This design was run with a modified .lib file in place of the original IHP SG13G2 PDK's. Gate delays, capacitances and power were changed (see the excerpt below), so these are not the results of the original IHP SG13G2. The PDK's .lef, .gds and wire RC files are unchanged.

`config.mk`:
```
export PLATFORM = ihp-sg13g2
export DESIGN_NAME = lcd_msg_scheduler
export DESIGN_NICKNAME = d
export VERILOG_FILES = /design/src/rtl/lcd_pkg.sv /design/src/rtl/lcd_msg_rom.sv /design/src/rtl/lcd_msg_scheduler.sv
export SDC_FILE = /design/constraint.sdc
export NUM_CORES = 1
export LEC_CHECK = 0
export BUFFER_PORTS_ARGS = -buffer_cell sg13g2_buf_2
export CORE_ASPECT_RATIO = 2
export CORE_MARGIN = 24
export CORE_UTILIZATION = 40
export DETAILED_ROUTE_END_ITERATION = 6
export HOLD_SLACK_MARGIN = 0.08
export LIB_FILES = /design/modified/sg13g2_stdcell_typ_1p20V_25C.lib
export PLACE_DENSITY = 0.61
export SYNTH_ARGS = -nofsm -noshare
export SYNTH_HDL_FRONTEND = slang
export SYNTH_SLANG_ARGS = --single-unit
```
`constraint.sdc`:
```
create_clock -name CLK -period 4.5 [get_ports CLK]
set_input_delay 0.675 -clock CLK [delete_from_list [all_inputs] [get_ports CLK]]
set_output_delay 0.675 -clock CLK [all_outputs]
set_load 0.02 [all_outputs]
```
`src/rtl/lcd_pkg.sv`:
```
// Shared constants for the LCD message scheduler: message ids, init commands,
// frame layout and the fixed 16-character line texts.
package lcd_pkg;

    localparam logic [1:0] MSG_ENTER  = 2'd0;
    localparam logic [1:0] MSG_KEY    = 2'd1;
    localparam logic [1:0] MSG_OPEN   = 2'd2;
    localparam logic [1:0] MSG_FREEZE = 2'd3;

    localparam int         FRAME_LEN    = 34;
    localparam logic [5:0] LAST_IDX     = 6'(FRAME_LEN - 1);
    localparam logic [5:0] LINE2_IDX    = 6'd17;
    localparam logic [2:0] INIT_LAST    = 3'd4;
    localparam logic [3:0] KEY_CHAR_POS = 4'd12;

    localparam logic [7:0] CMD_LINE1 = 8'h80;
    localparam logic [7:0] CMD_LINE2 = 8'hC0;

    // Index 0 of each line is the left-most character (most significant byte).
    localparam logic [127:0] TXT_ENTER   = "ENTER PASSWORD  ";
    localparam logic [127:0] TXT_BLANK   = "                ";
    localparam logic [127:0] TXT_KEY     = "KEY VALUE : X   ";
    localparam logic [127:0] TXT_OPEN    = "      OPEN      ";
    localparam logic [127:0] TXT_FREEZE1 = "   !! FREEZE !! ";
    localparam logic [127:0] TXT_FREEZE2 = "   TRY LATER    ";

    typedef enum logic [1:0] {
        ST_INIT,
        ST_IDLE,
        ST_SEND
`ifdef LCD_MIN_HOLD_EN
        , ST_HOLD
`endif
    } state_t;

    function automatic logic [7:0] init_cmd(input logic [2:0] i);
        case (i)
            3'd0:    return 8'h38;
            3'd1:    return 8'h38;
            3'd2:    return 8'h0E;
            3'd3:    return 8'h06;
            default: return 8'h01;
        endcase
    endfunction

    function automatic logic [7:0] hex_ascii(input logic [3:0] v);
        return (v < 4'd10) ? (8'h30 + {4'h0, v}) : (8'h37 + {4'h0, v});
    endfunction

    function automatic logic [7:0] txt_char(input logic [127:0] s, input logic [3:0] pos);
        return s[{~pos, 3'b000} +: 8];
    endfunction

endpackage

```
`src/rtl/lcd_msg_rom.sv`:
```
// Combinational frame ROM: maps (message, byte index, key character) to the
// {rs, data} pair for that position of a 34-byte frame.
module lcd_msg_rom
    import lcd_pkg::*;
(
    input  logic [1:0] msg_i,
    input  logic [5:0] idx_i,
    input  logic [7:0] key_ascii_i,
    output logic       rs_o,
    output logic [7:0] data_o
);

    logic [127:0] line1;
    logic [127:0] line2;
    logic [3:0]   pos1;
    logic [3:0]   pos2;

    // Low nibble arithmetic wraps correctly for indices 1..16 and 18..33.
    assign pos1 = idx_i[3:0] - 4'd1;
    assign pos2 = idx_i[3:0] - 4'd2;

    always_comb begin
        line1 = TXT_ENTER;
        line2 = TXT_BLANK;
        case (msg_i)
            MSG_KEY: begin
                line1 = TXT_ENTER;
                line2 = TXT_KEY;
            end
            MSG_OPEN: begin
                line1 = TXT_OPEN;
                line2 = TXT_BLANK;
            end
            MSG_FREEZE: begin
                line1 = TXT_FREEZE1;
                line2 = TXT_FREEZE2;
            end
            default: ;
        endcase
    end

    always_comb begin
        rs_o   = 1'b1;
        data_o = 8'h20;
        if (idx_i == 6'd0) begin
            rs_o   = 1'b0;
            data_o = CMD_LINE1;
        end else if (idx_i < LINE2_IDX) begin
            data_o = txt_char(line1, pos1);
        end else if (idx_i == LINE2_IDX) begin
            rs_o   = 1'b0;
            data_o = CMD_LINE2;
        end else if (idx_i <= LAST_IDX) begin
            if (msg_i == MSG_KEY && pos2 == KEY_CHAR_POS)
                data_o = key_ascii_i;
            else
                data_o = txt_char(line2, pos2);
        end
    end

endmodule

```
`src/rtl/lcd_msg_scheduler.sv`:
```
// Priority-driven LCD message scheduler: runs the controller init sequence,
// then redraws 34-byte frames when the selected message changes.
// Optional minimum-display hold is enabled by defining LCD_MIN_HOLD_EN.
//
//   state | meaning
//   INIT  | sending the five controller setup commands
//   IDLE  | frame on display, waiting for a selection change or redraw
//   SEND  | streaming the snapshotted frame to the bus driver
//   HOLD  | minimum display time; only higher priority or KEY redraws start
module lcd_msg_scheduler
    import lcd_pkg::*;
#(
    parameter int unsigned HOLD_CYCLES = 24000000
) (
    input  logic       CLK,
    input  logic       RESET,
    input  logic       frozen_req,
    input  logic       open_req,
    input  logic       key_req,
    input  logic [3:0] key_value,
    output logic       wr_valid,
    output logic       wr_rs,
    output logic [7:0] wr_data,
    input  logic       wr_ready,
    output logic       busy,
    output logic [1:0] cur_msg
);

    if (HOLD_CYCLES < 1) begin : g_bad_hold
        $error("HOLD_CYCLES must be at least 1");
    end

    state_t     state_q;
    logic [2:0] init_idx_q;
    logic [5:0] idx_q;
    logic [1:0] frame_msg_q;
    logic [7:0] frame_key_q;
    logic [1:0] cur_msg_q;
    logic [3:0] key_val_q;
    logic       key_seen_q;
    logic       pending_q;
    logic       wr_valid_q;
    logic       wr_rs_q;
    logic [7:0] wr_data_q;
    logic       busy_q;

    logic [1:0] sel;
    logic       start;
    logic       xfer;
    logic       rom_rs;
    logic [7:0] rom_data;

`ifdef LCD_MIN_HOLD_EN
    localparam int HW = (HOLD_CYCLES > 1) ? $clog2(HOLD_CYCLES) : 1;
    logic [HW-1:0] hold_cnt_q;
`endif

    assign xfer = wr_valid_q & wr_ready;

    always_comb begin
        if (frozen_req)
            sel = MSG_FREEZE;
        else if (open_req)
            sel = MSG_OPEN;
        else if (key_seen_q)
            sel = MSG_KEY;
        else
            sel = MSG_ENTER;
    end

    // Message ids are ordered by priority, so a numeric compare ranks them.
    always_comb begin
        start = 1'b0;
        if (state_q == ST_IDLE)
            start = (sel != cur_msg_q) | pending_q;
`ifdef LCD_MIN_HOLD_EN
        else if (state_q == ST_HOLD)
            start = (sel > cur_msg_q) | (pending_q & (sel == cur_msg_q));
`endif
    end

    lcd_msg_rom u_rom (
        .msg_i       (frame_msg_q),
        .idx_i       (idx_q + 6'd1),
        .key_ascii_i (frame_key_q),
        .rs_o        (rom_rs),
        .data_o      (rom_data)
    );

    always_ff @(posedge CLK or posedge RESET) begin
        if (RESET) begin
            state_q     <= ST_INIT;
            init_idx_q  <= 3'd0;
            idx_q       <= 6'd0;
            frame_msg_q <= MSG_ENTER;
            frame_key_q <= 8'h30;
            cur_msg_q   <= MSG_ENTER;
            key_val_q   <= 4'd0;
            key_seen_q  <= 1'b0;
            pending_q   <= 1'b0;
            wr_valid_q  <= 1'b0;
            wr_rs_q     <= 1'b0;
            wr_data_q   <= 8'h00;
            busy_q      <= 1'b1;
`ifdef LCD_MIN_HOLD_EN
            hold_cnt_q  <= '0;
`endif
        end else begin
            if (key_req) begin
                key_seen_q <= 1'b1;
                key_val_q  <= key_value;
            end
            // A key arriving on the start cycle misses the snapshot, so it stays pending.
            pending_q <= (pending_q & ~start) | key_req;

            if (start) begin
                frame_msg_q <= sel;
                frame_key_q <= hex_ascii(key_val_q);
                idx_q       <= 6'd0;
                wr_valid_q  <= 1'b1;
                wr_rs_q     <= 1'b0;
                wr_data_q   <= CMD_LINE1;
                busy_q      <= 1'b1;
                state_q     <= ST_SEND;
            end else begin
                case (state_q)
                    ST_INIT: begin
                        if (!wr_valid_q) begin
                            wr_valid_q <= 1'b1;
                            wr_rs_q    <= 1'b0;
                            wr_data_q  <= init_cmd(init_idx_q);
                        end else if (wr_ready) begin
                            if (init_idx_q == INIT_LAST) begin
                                frame_msg_q <= MSG_ENTER;
                                frame_key_q <= hex_ascii(key_val_q);
                                idx_q       <= 6'd0;
                                wr_data_q   <= CMD_LINE1;
                                state_q     <= ST_SEND;
                            end else begin
                                init_idx_q <= init_idx_q + 3'd1;
                                wr_data_q  <= init_cmd(init_idx_q + 3'd1);
                            end
                        end
                    end
                    ST_SEND: begin
                        if (xfer) begin
                            if (idx_q == LAST_IDX) begin
                                wr_valid_q <= 1'b0;
                                cur_msg_q  <= frame_msg_q;
                                busy_q     <= 1'b0;
`ifdef LCD_MIN_HOLD_EN
                                hold_cnt_q <= HW'(HOLD_CYCLES - 1);
                                state_q    <= ST_HOLD;
`else
                                state_q    <= ST_IDLE;
`endif
                            end else begin
                                idx_q     <= idx_q + 6'd1;
                                wr_rs_q   <= rom_rs;
                                wr_data_q <= rom_data;
                            end
                        end
                    end
`ifdef LCD_MIN_HOLD_EN
                    ST_HOLD: begin
                        if (hold_cnt_q == '0)
                            state_q <= ST_IDLE;
                        else
                            hold_cnt_q <= hold_cnt_q - 1'b1;
                    end
`endif
                    default: ;
                endcase
            end
        end
    end

    assign wr_valid = wr_valid_q;
    assign wr_rs    = wr_rs_q;
    assign wr_data  = wr_data_q;
    assign busy     = busy_q;
    assign cur_msg  = cur_msg_q;

endmodule
```
`ihp-sg13g2_excerpts/config.mk`:
```
# Some lines of ihp-sg13g2/config.mk
# The design's config.mk overrides what is set with ?=.
export DONT_USE_CELLS += \
sg13g2_lgcp_1 \
sg13g2_sighold \
sg13g2_slgcp_1 \
sg13g2_dfrbp_2
export IO_PLACER_V ?= Metal2
export IO_PLACER_H ?= Metal3
export CORE_MARGIN ?= 17.5
export PLACE_DENSITY ?= 0.65
export MIN_ROUTING_LAYER    ?= Metal2
export MAX_ROUTING_LAYER    ?= Metal5
```
`ihp-sg13g2_excerpts/tech.lef`:
```
# Some lines of ihp-sg13g2/lef/sg13g2_tech.lef
LAYER Metal2
  TYPE ROUTING ;
  DIRECTION VERTICAL ;
  PITCH 0.48 ;
  WIDTH 0.20 ;
END Metal2
LAYER Metal3
  TYPE ROUTING ;
  DIRECTION HORIZONTAL ;
  PITCH 0.42 ;
  WIDTH 0.20 ;
END Metal3
LAYER Metal4
  TYPE ROUTING ;
  DIRECTION VERTICAL ;
  PITCH 0.48 ;
  WIDTH 0.20 ;
END Metal4
LAYER Metal5
  TYPE ROUTING ;
  DIRECTION HORIZONTAL ;
  PITCH 0.42 ;
  WIDTH 0.20 ;
END Metal5
# Some lines of ihp-sg13g2/lef/sg13g2_stdcell.lef
SITE CoreSite
  CLASS CORE ;
  SIZE 0.48 BY 3.78 ;
END CoreSite
```
`ihp-sg13g2_excerpts/setRC.tcl`:
```
# Some lines of ihp-sg13g2/setRC.tcl
# Resistance in kohm and capacitance in pF, per um of wire. Final timing uses extracted values instead.
set_layer_rc -layer Metal2 -resistance 2.53519E-03 -capacitance 1.69121E-04
set_layer_rc -layer Metal3 -resistance 1.54329E-03 -capacitance 1.82832E-04
set_layer_rc -layer Metal4 -resistance 6.31424E-04 -capacitance 1.66454E-04
set_layer_rc -layer Metal5 -resistance 6.84051E-04 -capacitance 8.57431E-05
set_wire_rc -signal -resistance 2.07259E-03 -capacitance 1.73072E-04
set_wire_rc -clock -resistance 2.48603E-03 -capacitance 1.44812E-04
```
`ihp-sg13g2_excerpts/modified/cells.lib`:
```
/* modified .lib: these are not the original PDK's values */
/* Excerpt of the modified library that the flow read. Cells: for some kinds of gate, the type with
   the most total area after synthesis of run 1. Some cells of the worst setup path after synthesis
   of run 1 are included. Some of that path's arcs have their delay table, with only the index
   points near the path's slews and loads. Where several tables fit an arc's edges, the slowest sets
   its delay; tables that set no delay on this path are left out. The other tables are samples, cut
   to their first index points. Everything else is left out. */
/* /design/modified/sg13g2_stdcell_typ_1p20V_25C.lib (modified) */
library (sg13g2_stdcell_typ_1p20V_25C) {
  delay_model : table_lookup;
  capacitive_load_unit (1,pf);
  leakage_power_unit : "1pW";
  time_unit : "1ns";
  voltage_unit : "1V";
  nom_voltage : 1.2;
  power_lut_template (POWER_7x7ds1) {
    variable_1 : input_transition_time;
    variable_2 : total_output_net_capacitance;
  }
  lu_table_template (TIMING_DELAY_7x7ds1) {
    variable_1 : input_net_transition;
    variable_2 : total_output_net_capacitance;
  }
  power_lut_template (passive_POWER_7x1ds1) {
    variable_1 : input_transition_time;
  }
  cell (sg13g2_a21o_1) {
    area : 12.7008;
    pin (X) {
      direction : "output";
      function : "((A1*A2)+B1)";
      timing () {
        related_pin : "A1";
        timing_sense : positive_unate;
        timing_type : combinational;
        when : "!B1";
        cell_rise (TIMING_DELAY_7x7ds1) {
          index_1 ("0.0186, 0.0966, 0.174");
          index_2 ("0.001, 0.0234");
          values ( \
            "0.100153, 0.18781", \
            "0.144637, 0.232449", \
            "0.176163, 0.265367" \
          );
        }
      }
    }
    pin (A1) {
      direction : "input";
      capacitance : 0.00271758;
    }
    pin (A2) {
      direction : "input";
      capacitance : 0.00280734;
    }
    pin (B1) {
      direction : "input";
      capacitance : 0.00263163;
    }
  }
  cell (sg13g2_a21oi_1) {
    area : 9.072;
    cell_leakage_power : 67.5414;
    pin (Y) {
      direction : "output";
      function : "!((A1*A2)+B1)";
    }
    pin (A1) {
      direction : "input";
      capacitance : 0.00301392;
    }
    pin (A2) {
      direction : "input";
      capacitance : 0.00304949;
    }
    pin (B1) {
      direction : "input";
      capacitance : 0.00287829;
    }
  }
  cell (sg13g2_and2_1) {
    area : 9.072;
    cell_leakage_power : 104.584;
    pin (X) {
      direction : "output";
      function : "(A*B)";
      timing () {
        related_pin : "B";
        timing_sense : positive_unate;
        timing_type : combinational;
        cell_fall (TIMING_DELAY_7x7ds1) {
          index_1 ("0.0186, 0.0966");
          index_2 ("0.001, 0.0234, 0.039");
          values ( \
            "0.0602159, 0.115606, 0.149958", \
            "0.0954186, 0.151917, 0.18641" \
          );
        }
      }
    }
    pin (A) {
      direction : "input";
      capacitance : 0.00294937;
    }
    pin (B) {
      direction : "input";
      capacitance : 0.0029419;
    }
  }
  cell (sg13g2_buf_8) {
    area : 23.5872;
    cell_leakage_power : 408.687;
    pin (X) {
      direction : "output";
      function : "A";
      timing () {
        related_pin : "A";
        timing_sense : positive_unate;
        timing_type : combinational;
        cell_fall (TIMING_DELAY_7x7ds1) {
          index_1 ("0.0186, 0.0966");
          index_2 ("0.001, 0.1872");
          values ( \
            "0.0775402, 0.158158", \
            "0.123244, 0.20535" \
          );
        }
      }
    }
    pin (A) {
      direction : "input";
      capacitance : 0.00890841;
    }
  }
  cell (sg13g2_dfrbpq_1) {
    area : 48.9888;
    cell_leakage_power : 301.204;
    pin (Q) {
      direction : "output";
      function : "IQ";
      timing () {
        related_pin : "CLK";
        timing_sense : non_unate;
        timing_type : rising_edge;
        cell_rise (TIMING_DELAY_7x7ds1) {
          index_1 ("0.0186, 0.0966");
          index_2 ("0.001, 0.0234, 0.039");
          values ( \
            "0.146933, 0.208263, 0.24898", \
            "0.18225, 0.24412, 0.284946" \
          );
        }
      }
    }
    pin (CLK) {
      direction : "input";
      capacitance : 0.00332362;
      internal_power () {
        rise_power (passive_POWER_7x1ds1) {
          index_1 ("0.0186, 0.0966");
          values ( \
            "0.0117096, 0.0113001" \
          );
        }
      }
    }
    pin (D) {
      direction : "input";
      capacitance : 0.00170354;
    }
    pin (RESET_B) {
      direction : "input";
      capacitance : 0.00610399;
    }
    ff (IQ,IQN) {
      clear : "RESET_B'";
      clocked_on : "CLK";
      next_state : "D";
    }
  }
  cell (sg13g2_inv_1) {
    area : 5.4432;
    cell_leakage_power : 44.7323;
    pin (Y) {
      direction : "output";
      function : "!(A)";
      timing () {
        related_pin : "A";
        timing_sense : negative_unate;
        timing_type : combinational;
        cell_rise (TIMING_DELAY_7x7ds1) {
          index_1 ("0.0186, 0.0966");
          index_2 ("0.001, 0.0234, 0.039");
          values ( \
            "0.0261172, 0.107819, 0.162734", \
            "0.0505884, 0.161771, 0.218874" \
          );
        }
      }
    }
    pin (A) {
      direction : "input";
      capacitance : 0.00255203;
    }
  }
  cell (sg13g2_mux2_1) {
    area : 18.144;
    cell_leakage_power : 147.803;
    pin (X) {
      direction : "output";
      function : "(!S*A0)+(S*A1)";
      timing () {
        related_pin : "S";
        timing_sense : negative_unate;
        timing_type : combinational;
        when : "(A0 * !A1)";
        cell_rise (TIMING_DELAY_7x7ds1) {
          index_1 ("0.0186, 0.0966");
          index_2 ("0.001, 0.0234, 0.039");
          values ( \
            "0.120184, 0.192196, 0.237626", \
            "0.154818, 0.226937, 0.272382" \
          );
        }
      }
      internal_power () {
        related_pin : "S";
        rise_power (POWER_7x7ds1) {
          index_1 ("0.0186, 0.0966, 0.174");
          index_2 ("0.001, 0.0234, 0.039");
          values ( \
            "0.00807833, 0.00841706, 0.00844153", \
            "0.00799703, 0.00831859, 0.00837057", \
            "0.00796926, 0.00822781, 0.00828263" \
          );
        }
      }
    }
    pin (A0) {
      direction : "input";
      capacitance : 0.00280836;
    }
    pin (A1) {
      direction : "input";
      capacitance : 0.00291346;
    }
    pin (S) {
      direction : "input";
      capacitance : 0.00510081;
    }
  }
  cell (sg13g2_nand2_1) {
    area : 7.2576;
    pin (Y) {
      direction : "output";
      function : "!(A*B)";
      timing () {
        related_pin : "B";
        timing_sense : negative_unate;
        timing_type : combinational;
        cell_fall (TIMING_DELAY_7x7ds1) {
          index_1 ("0.0186, 0.0966");
          index_2 ("0.001, 0.0234");
          values ( \
            "0.0326066, 0.119203", \
            "0.0555158, 0.153506" \
          );
        }
      }
    }
    pin (A) {
      direction : "input";
      capacitance : 0.0034054;
    }
    pin (B) {
      direction : "input";
      capacitance : 0.00351418;
    }
  }
  cell (sg13g2_nand2b_1) {
    area : 9.072;
    cell_leakage_power : 79.7432;
    pin (Y) {
      direction : "output";
      function : "!(!A_N*B)";
    }
    pin (A_N) {
      direction : "input";
      capacitance : 0.00264577;
    }
    pin (B) {
      direction : "input";
      capacitance : 0.00356994;
    }
  }
  cell (sg13g2_nor2_1) {
    area : 7.2576;
    cell_leakage_power : 44.7787;
    pin (Y) {
      direction : "output";
      function : "!(A+B)";
      timing () {
        related_pin : "A";
        timing_sense : negative_unate;
        timing_type : combinational;
        cell_rise (TIMING_DELAY_7x7ds1) {
          index_1 ("0.0186, 0.0966");
          index_2 ("0.001, 0.0234, 0.039");
          values ( \
            "0.0406895, 0.167729, 0.254815", \
            "0.0636423, 0.197919, 0.285297" \
          );
        }
      }
    }
    pin (A) {
      direction : "input";
      capacitance : 0.00249336;
    }
    pin (B) {
      direction : "input";
      capacitance : 0.00239363;
    }
  }
  cell (sg13g2_o21ai_1) {
    area : 9.072;
    cell_leakage_power : 63.32;
    pin (Y) {
      direction : "output";
      function : "!((A1+A2)*B1)";
      timing () {
        related_pin : "A2";
        timing_sense : negative_unate;
        timing_type : combinational;
        cell_rise (TIMING_DELAY_7x7ds1) {
          index_1 ("0.0186, 0.0966");
          index_2 ("0.001, 0.0234, 0.039");
          values ( \
            "0.061408, 0.227182, 0.339923", \
            "0.0922923, 0.264592, 0.377702" \
          );
        }
      }
      internal_power () {
        related_pin : "B1";
        rise_power (POWER_7x7ds1) {
          index_1 ("0.0186, 0.0966, 0.174");
          index_2 ("0.001, 0.0234");
          values ( \
            "0.00167436, 0.0021821", \
            "0.00152273, 0.00194875", \
            "0.00166932, 0.00180573" \
          );
        }
      }
    }
    pin (A1) {
      direction : "input";
      capacitance : 0.00380985;
    }
    pin (A2) {
      direction : "input";
      capacitance : 0.00377488;
    }
    pin (B1) {
      direction : "input";
      capacitance : 0.00362688;
    }
  }
  cell (sg13g2_or2_1) {
    area : 9.072;
    cell_leakage_power : 59.7454;
    pin (X) {
      direction : "output";
      function : "(A+B)";
      timing () {
        related_pin : "A";
        timing_sense : positive_unate;
        timing_type : combinational;
        cell_fall (TIMING_DELAY_7x7ds1) {
          index_1 ("0.0186, 0.0966, 0.174");
          index_2 ("0.001, 0.0234, 0.039");
          values ( \
            "0.0964374, 0.163671, 0.20114", \
            "0.126972, 0.19506, 0.232563", \
            "0.148299, 0.218138, 0.255928" \
          );
        }
      }
    }
    pin (A) {
      direction : "input";
      capacitance : 0.00286375;
    }
    pin (B) {
      direction : "input";
      capacitance : 0.00266466;
    }
  }
  cell (sg13g2_xnor2_1) {
    area : 14.5152;
    cell_leakage_power : 114.913;
    pin (Y) {
      direction : "output";
      function : "!(A^B)";
      timing () {
        related_pin : "A";
        timing_sense : non_unate;
        timing_type : combinational;
        cell_rise (TIMING_DELAY_7x7ds1) {
          index_1 ("0.0186, 0.0966");
          index_2 ("0.001, 0.0234, 0.039");
          values ( \
            "0.0543961, 0.186415, 0.276347", \
            "0.0819378, 0.218583, 0.308879" \
          );
        }
      }
    }
    pin (A) {
      direction : "input";
      capacitance : 0.00680237;
    }
    pin (B) {
      direction : "input";
      capacitance : 0.00615686;
    }
  }
}
```
The following results are with the modified .lib, not the original.
# Use of the excerpt's cells after synthesis of run 1
# synth_cell_usage
lib_cell	n	area_um2
dfrbpq_1	38	1861.6
o21ai_1	48	435.5
mux2_1	16	290.3
nand2b_1	28	254.0
nand2_1	34	246.8
nor2_1	27	196.0
a21oi_1	20	181.4
buf_8	6	141.5
and2_1	14	127.0
or2_1	11	99.8
a21o_1	7	88.9
inv_1	14	76.2
xnor2_1	5	72.6
types not in the excerpt (20)	106	1149.8
total	374	5221.3

# Slew, load and delay along the worst setup path after synthesis of run 1
# OpenSTA, ideal clock, no wires.
# synth_launch
kind	input to register
input_arrival_ns	0.6750
# synth_arcs
lib_cell	pins	edges	input_slew_ns	fanout	output_load_pF	arc_delay_ns	t_out_ns
or2_1	A -> X	fall -> fall	0.0000	1	0.0036	0.0968	0.7718
o21ai_1	A2 -> Y	fall -> rise	0.0327	4	0.0119	0.1480	0.9198
a21o_1	A1 -> X	rise -> rise	0.1606	3	0.0100	0.2063	1.1261
nand2_1	B -> Y	rise -> fall	0.0716	2	0.0059	0.0687	1.1948
and2_1	B -> X	fall -> fall	0.0641	1	0.0088	0.1002	1.2950
buf_8	A -> X	fall -> fall	0.0389	6	0.0303	0.1022	1.3971
mux2_1	S -> X	fall -> rise	0.0339	1	0.0017	0.1292	1.5263
# synth_path_end
arrival_time_ns	1.5263
t_required_ns	4.3875
setup_slack_ns	2.8611

The following results are with the modified .lib, not the original.
==> out/results.ini, run 1 <==
[status]
status=complete, no violations

[logic_synthesis]
yosys-top-cells-area=dfrbpq_1 36%, o21ai_1 8.3%, mux2_1 5.6%
synth_nets=384
synth_cells=374
avgSynthCellArea_sq_um=14.0
post-synth-top-area-cell=dfrbpq_1
synth_top_area_share_pct=35.7
yosysWarnings=1
synth.yosys.seq_area_share_pct=35.7
synth-seq-cells=38
syn_area_sq_um=5220
synth_cell_type_count=33

[critical_path]
arrival_ps=1950
critPathCaptureType=flop
cp_max_fo=8
cp_common_cell=o21ai_1
slowest_stage=a221oi_1
path_class=reg -> reg
path_cells=buf_1 > buf_1 > nor2b_1 > o21ai_1 > a22oi_1 > o21ai_1 > a221oi_1 > o21ai_1
critPathLaunchType=flop
crit_family=compound AO/OA/AOI/OAI gates
path_buf_inv=2
cpPeakStageDelay_ps=290
worstPathRequired_ps=4600
r2r-start=frame_msg_q[1]
startpoint=frame_msg_q[1]

[sta]
drv_fanout=0
tns_ps=0
finalCritPeriodShare_pct=41.1
tightest_slew_ps=443
setup_viol=0
worst_slack_ps=2650
slew_viol_final=0
hold_viol_final=0
fmax_ghz=0.540
period_needed_ps=1850
max_slew_margin_pct=82.3
finClkSkew_ps=4.82
rsz0062_at_grt=false

[clock_tree]
clk_latency_ps=220
cts_setup_buffers=0
numCtsBuffers=9
cts.htree.levels=3
ctsHoldBuffers=0
cts_buffer_depth=2
clkSinkCount=38
cts_resized=0
cts_tree=built
cts.reportedPaths.clkPinSlew_ps=40
cts_root_buf=buf_8

[detailed_routing]
top_layer=Metal5
routedWlPerCell_microns=27.5
wl_metal4_microns=1370
wl_metal2_microns=6350
viasPerCell=6.94
drc=0
via_count=2892
postRouteAntennaNets=0
wl_microns=11500
initialDrtViolationCount=216
drt-pass1-iter-count=5
dr_wl_metal3_microns=3740

[cells_and_area]
drive_gt1_share_pct=8.87
num_antenna_cells=0
final_cell_mix=48 x o21ai_1, 38 x dfrbpq_1, 34 x nand2_1, 34 x buf_1, 28 x nand2b_1
final_cells=417
area_delta_synth_final_pct=7.09
final_common_cell=o21ai_1
fin_nets=427
fin_util_pct=43.7

[grt]
grt_pass1_wl_microns=17700
grt_overflow_total=0
antenna_found_initial=0
grt_pass1_vias=2668
grt_max_degree=9
grtUsageTotal_pct=6.02

[floorplanning]
n_tap_cell=0
die_h_microns=210
placementRows=42
boundaryPins=23
die_area_sq_um=27000
dieWidth_microns=129
start_util_pct=40.8
coreArea_sq_um=12800

[power]
leakage_nw=250
irDropWorstVdd_mv=2.61
power.density_nw_per_um2=253
p_total_mw=1.41

[placement]
gp_congestion=0.586
placed_cells=406
post-place-ws_ps=2490
dp_hpwl_microns=9160
portBuffers=22

[worst_hold_path]
hold_path.class=reg -> reg
worstHoldStart=wr_data[2]

[job]
timing.max_cap.violations=0

[routing by layer]
layer | vias to the layer above | track usage, %
Metal2 | 1305 | 17.2
Metal5 | - | 0
Metal3 | 154 | 6.44
Metal1 | 1429 | -
Metal4 | 4 | 1.60
[report_power, final]
part / internal [mW] / switching [mW]
logic: 0.200 / 0.345
clock network: 0.143 / 0.0991
registers: 0.586 / 0.0404
[worst paths after layout]
path                                   end  slack, ps  depth (start not counted)
worst max-delay path            wr_data[0]       2650                          8
worst min-delay path            wr_data[2]        280                          2
worst max register to register  wr_data[0]       2650                          8
worst min register to register  wr_data[2]        280                          2
max in group asynchronous       wr_data[0]       2750                          5
min in group asynchronous       cur_msg[0]        740                          2
[cell families (layout without fill, tap and decap cells)]
kind of cell	count (synthesis)	count (layout)	share of synthesized area [%]
compound gates	102	102	20.0
xor+xnor	6	6	1.67
buf+inv	39	82	7.68
flops	38	38	35.7
mux	16	16	5.56
simple gates	173	173	29.4
[stage by stage]
stage	hold WS (ps)	cell area (sq um)
after global placement	264	5350
after detailed placement	274	5350
final	280	5590
after floorplan	272	5220
after CTS	286	5590
after global routing	301	5590
[registers in the layout, summed over array words and instances, names as in the netlist]
name         cells
wr_data          8
key_val_q        4
frame_key_q      6
wr_rs            1
wr_valid         1
frame_msg_q      2
init_idx_q       3
key_seen_q       1
pending_q        1
state_q          2
cur_msg          2
idx_q            6
busy             1
[synthesized netlist by cell type, drive strengths merged]
master,n
buf,24
and3,2
or3,4
nand4,7
a22oi,14
o21ai,48
nand2b,28
dfrbpq,38
xnor2,5
xor2,1
and2,14
nor4,2
nor2,28
nand3,12
and4,1
mux2,16
or2,11
a21oi,21
or4,1
nor2b,18
inv,15
nand2,34
a221oi,12
nand3b,4
a21o,7
nor3,7
[layout make-up]
type / instances / area (sq um)
fill: 845 / 7210
multi-input combinational: 297 / 2960
sequential: 38 / 1860
timing repair buffer: 56 / 446
clock buffer: 11 / 241
inverter: 15 / 83.5
[tightest hold or removal path: cells and delay by family (launching register included)]
family / cells / cell delay, ps
flip-flops: 1 / 170
AND/OR/NAND/NOR: 1 / 30
AO/OA/AOI/OAI: 1 / 40
No activity file was read; power rests on OpenSTA's default activity.
==> run 2: changes to the inputs <==
--- a/config.mk
+++ b/config.mk
@@ -5,6 +5,7 @@
 export SDC_FILE = /design/constraint.sdc
 export NUM_CORES = 1
 export LEC_CHECK = 0
+export ABC_AREA = 1
 export BUFFER_PORTS_ARGS = -buffer_cell sg13g2_buf_2
 export CORE_ASPECT_RATIO = 2
 export CORE_MARGIN = 24
@@ -12,7 +13,7 @@
 export DETAILED_ROUTE_END_ITERATION = 6
 export HOLD_SLACK_MARGIN = 0.08
 export LIB_FILES = /design/modified/sg13g2_stdcell_typ_1p20V_25C.lib
-export PLACE_DENSITY = 0.61
+export PLACE_DENSITY = 0.64
 export SYNTH_ARGS = -nofsm -noshare
 export SYNTH_HDL_FRONTEND = slang
 export SYNTH_SLANG_ARGS = --single-unit
==> constraint.sdc (replaced) <==
create_clock -name CLK -period 1.69 [get_ports CLK]
set_input_delay 0.2535 -clock CLK [delete_from_list [all_inputs] [get_ports CLK]]
set_output_delay 0.2535 -clock CLK [all_outputs]
set_load 0.02 [all_outputs]
The following results are with the modified .lib, not the original.
==> run 2 against run 1 <==
Effect of this change:
- non-clock buffer count up 12
- utilization up 3.7 points
- global-route usage up 0.52 points
- critical path type unchanged
==> out/results.ini, run 2 <==
[status]
status=complete, no violations

[critical_path]
r2r_slack_ps=130  ; -2520 ps
rr_endpoint=wr_data[1]
critPathCaptureType=flop
reg2regPathDepth=12  ; +4
arrival_ps=1680  ; -270 ps
worstPathRequired_ps=1810  ; -2790 ps
critPathLaunchType=flop
r2r-start=idx_q[1]
path_class=reg -> reg
cp_max_fo=8  ; unchanged

[cells_and_area]
drive_gt1_share_pct=12.6  ; +3.7 points
fin_nets=486  ; +14%
area_delta_synth_final_pct=13.5
fin_util_pct=47.3  ; +3.7 points
final_common_cell=nand2_1
final_cell_mix=103 x nand2_1, 54 x nor2_1, 44 x buf_1, 40 x o21ai_1, 39 x inv_1
num_antenna_cells=0  ; unchanged
largest_reg_flops=8  ; unchanged

[logic_synthesis]
synth_top_area_share_pct=37.7  ; +2.1 points
synthMostInstantiatedCell=nand2_1
synth.yosys.seq_area_share_pct=37.7  ; +2.1 points
synth_cells=407  ; +8.8%
avgSynthCellArea_sq_um=12.1  ; -13%
ys.flop_type=dfrbpq_1
post-synth-top-area-cell=dfrbpq_1
yosys-top-cells-area=dfrbpq_1 38%, nand2_1 15%, nor2_1 7.9%
synth_nets=417  ; +8.6%
synth_cell_type_count=31  ; -6.1%
yosysWarnings=1  ; unchanged
synth-seq-cells=38  ; unchanged
syn_area_sq_um=4940  ; -5.5%
synth_commonest_cells=105 x nand2_1, 54 x nor2_1, 40 x inv_1, 40 x o21ai_1, 38 x dfrbpq_1

[power]
power.density_nw_per_um2=862  ; +240%
seqPwrFrac_pct=39.8  ; -4.5 points
p_total_mw=4.83  ; +240%
leakage_nw=218  ; -13%
irDropWorstVdd_mv=14.2  ; +440%
p_int_mw=2.89  ; +210%
p_sw_mw=1.94  ; +300%
combPwrFrac_pct=46.8  ; +8.2 points
switching_share_pct=40.2  ; +5.9 points
clockPowerShare_pct=13.4  ; -3.7 points

[placement]
gp_congestion=0.531  ; -9.5%
portBuffers=22  ; unchanged
dp_hpwl_microns=9800  ; +7.0%
post-place-ws_ps=123  ; -2370 ps

[sta]
slew_viol_final=0  ; unchanged
setup_viol=0  ; unchanged
worst_slack_ps=127  ; -2520 ps
max_slew_margin_pct=85.7  ; +3.3 points
fmax_ghz=0.640  ; +18%
tns_ps=0  ; unchanged
finClkSkew_ps=4.51  ; -0.318 ps
rsz0062_at_grt=false
drv_fanout=0  ; unchanged
hold_viol_final=0  ; unchanged
tightest_slew_ps=359  ; -83.8 ps
finalCritPeriodShare_pct=92.5  ; +51 points
period_needed_ps=1560  ; -288 ps

[detailed_routing]
postRouteAntennaNets=0  ; unchanged
wl_metal4_microns=1590  ; +16%
drc=0  ; unchanged
wl_metal2_microns=6530  ; +2.8%
via_count=3074  ; +6.3%
drt-pass1-iter-count=4  ; -1
routedWlPerCell_microns=24.8  ; -10%
viasPerCell=6.46  ; -6.9%
wl_microns=11800  ; +2.7%
top_layer=Metal4
dr_wl_metal3_microns=3670  ; -1.9%
initialDrtViolationCount=235  ; +8.8%

[clock_tree]
cts_buffer_depth=2  ; unchanged
cts.htree.levels=3  ; unchanged
numCtsBuffers=9  ; unchanged
clk_latency_ps=220  ; about the same
cts.reportedPaths.clkPinSlew_ps=30  ; about the same
cts_tree=built
cts_root_buf=buf_8
ctsHoldBuffers=0  ; unchanged
clkSinkCount=38  ; unchanged

[floorplanning]
boundaryPins=23  ; unchanged
n_tap_cell=0  ; unchanged
die_area_sq_um=26000  ; -3.8%
dieWidth_microns=127  ; -1.7%
coreArea_sq_um=11800  ; -7.6%
die_h_microns=205  ; -2.1%
start_util_pct=41.7  ; +0.95 points
placementRows=40  ; -4.8%

[grt]
grt_overflow_total=0  ; unchanged
grt_max_degree=9  ; unchanged
grt_pass1_wl_microns=18400  ; +4.0%
antenna_found_initial=0  ; unchanged
grtUsageTotal_pct=6.54  ; +0.52 points
grt_pass1_vias=2817  ; +5.6%

[worst_hold_path]
whs_endpoint=key_val_q[2]
hold_path.class=in -> reg
min_path_cells=3  ; +1
worstHoldStart=key_value[2]

[job]
timing.max_cap.violations=0  ; unchanged

-- run 2: power groups by stage --
| stage | combinational (mW) | clock [mW] | sequential, mW |
|---|---|---|---|
| floorplan | 1.54 | 0 | 1.93 |
| global placement | 2.20 | 0 | 1.93 |
| detailed placement | 2.19 | 0 | 1.93 |
| CTS | 2.21 | 0.661 | 1.92 |
| global route | 2.52 | 0.694 | 1.95 |
| finish | 2.26 | 0.647 | 1.92 |
-- run 2: kinds of logic (layout without fill, tap and decap cells) --
family	Yosys count	count (layout)	share of synthesized area (%)
mux	1	1	0.368
buf+inv	58	127	8.64
flops	38	38	37.7
xor+xnor	4	4	1.18
simple gates	241	241	39.5
compound gates	65	65	12.6
-- run 2: per-layer routing --
metal   up-vias  global-route usage [%]
Metal5        -                       0
Metal4        0                    1.93
Metal3      170                    6.91
Metal2     1407                    18.9
Metal1     1497                       -
-- run 2: worst max-delay path, cell delays in order (launching register included) --
cell,delay (ps)
dfrbpq_1,260
nand3_1,150
buf_1,120
nor2_2,70
nand2_1,90
nor2_1,90
a21oi_1,130
inv_2,120
nor2_1,110
nand3_1,70
nand3b_1,130
nand2_1,70
nand2_1,40
-- run 2: stage by stage --
step	instance area [sq um]	cells	hold WS [ps]
6_report	5600	476	212
5_1_grt	5600	476	197
4_1_cts	5550	472	198
3_5_place_dp	5310	461	271
3_3_place_gp	5310	461	271
2_1_floorplan	4940	407	258
-- run 2: timing repair --
action,in CTS,in global routing
resized for setup,0,5
setup buffers,0,4
setup endpoints to repair,0,4
-- run 2: final cells by class --
type                    count  area [sq um]
clock buffers              11           241
flip-flops and latches     38          1860
inverters                  48           296
multi-input cells         311          2660
repair buffers             68           537
fillers                   778          6230
-- run 2: how the worst max path moves through the flow --
stage                     slack, ps         end      from  cells past startpoint
after floorplan                 230        busy     RESET                      1
after global placement          140  wr_data[4]  idx_q[0]                     15
after detailed placement        120  wr_data[4]  idx_q[0]                     14
after CTS                       100  wr_data[4]  idx_q[0]                     14
after global routing              7  wr_data[4]  idx_q[1]                     15
final                           130  wr_data[1]  idx_q[1]                     12
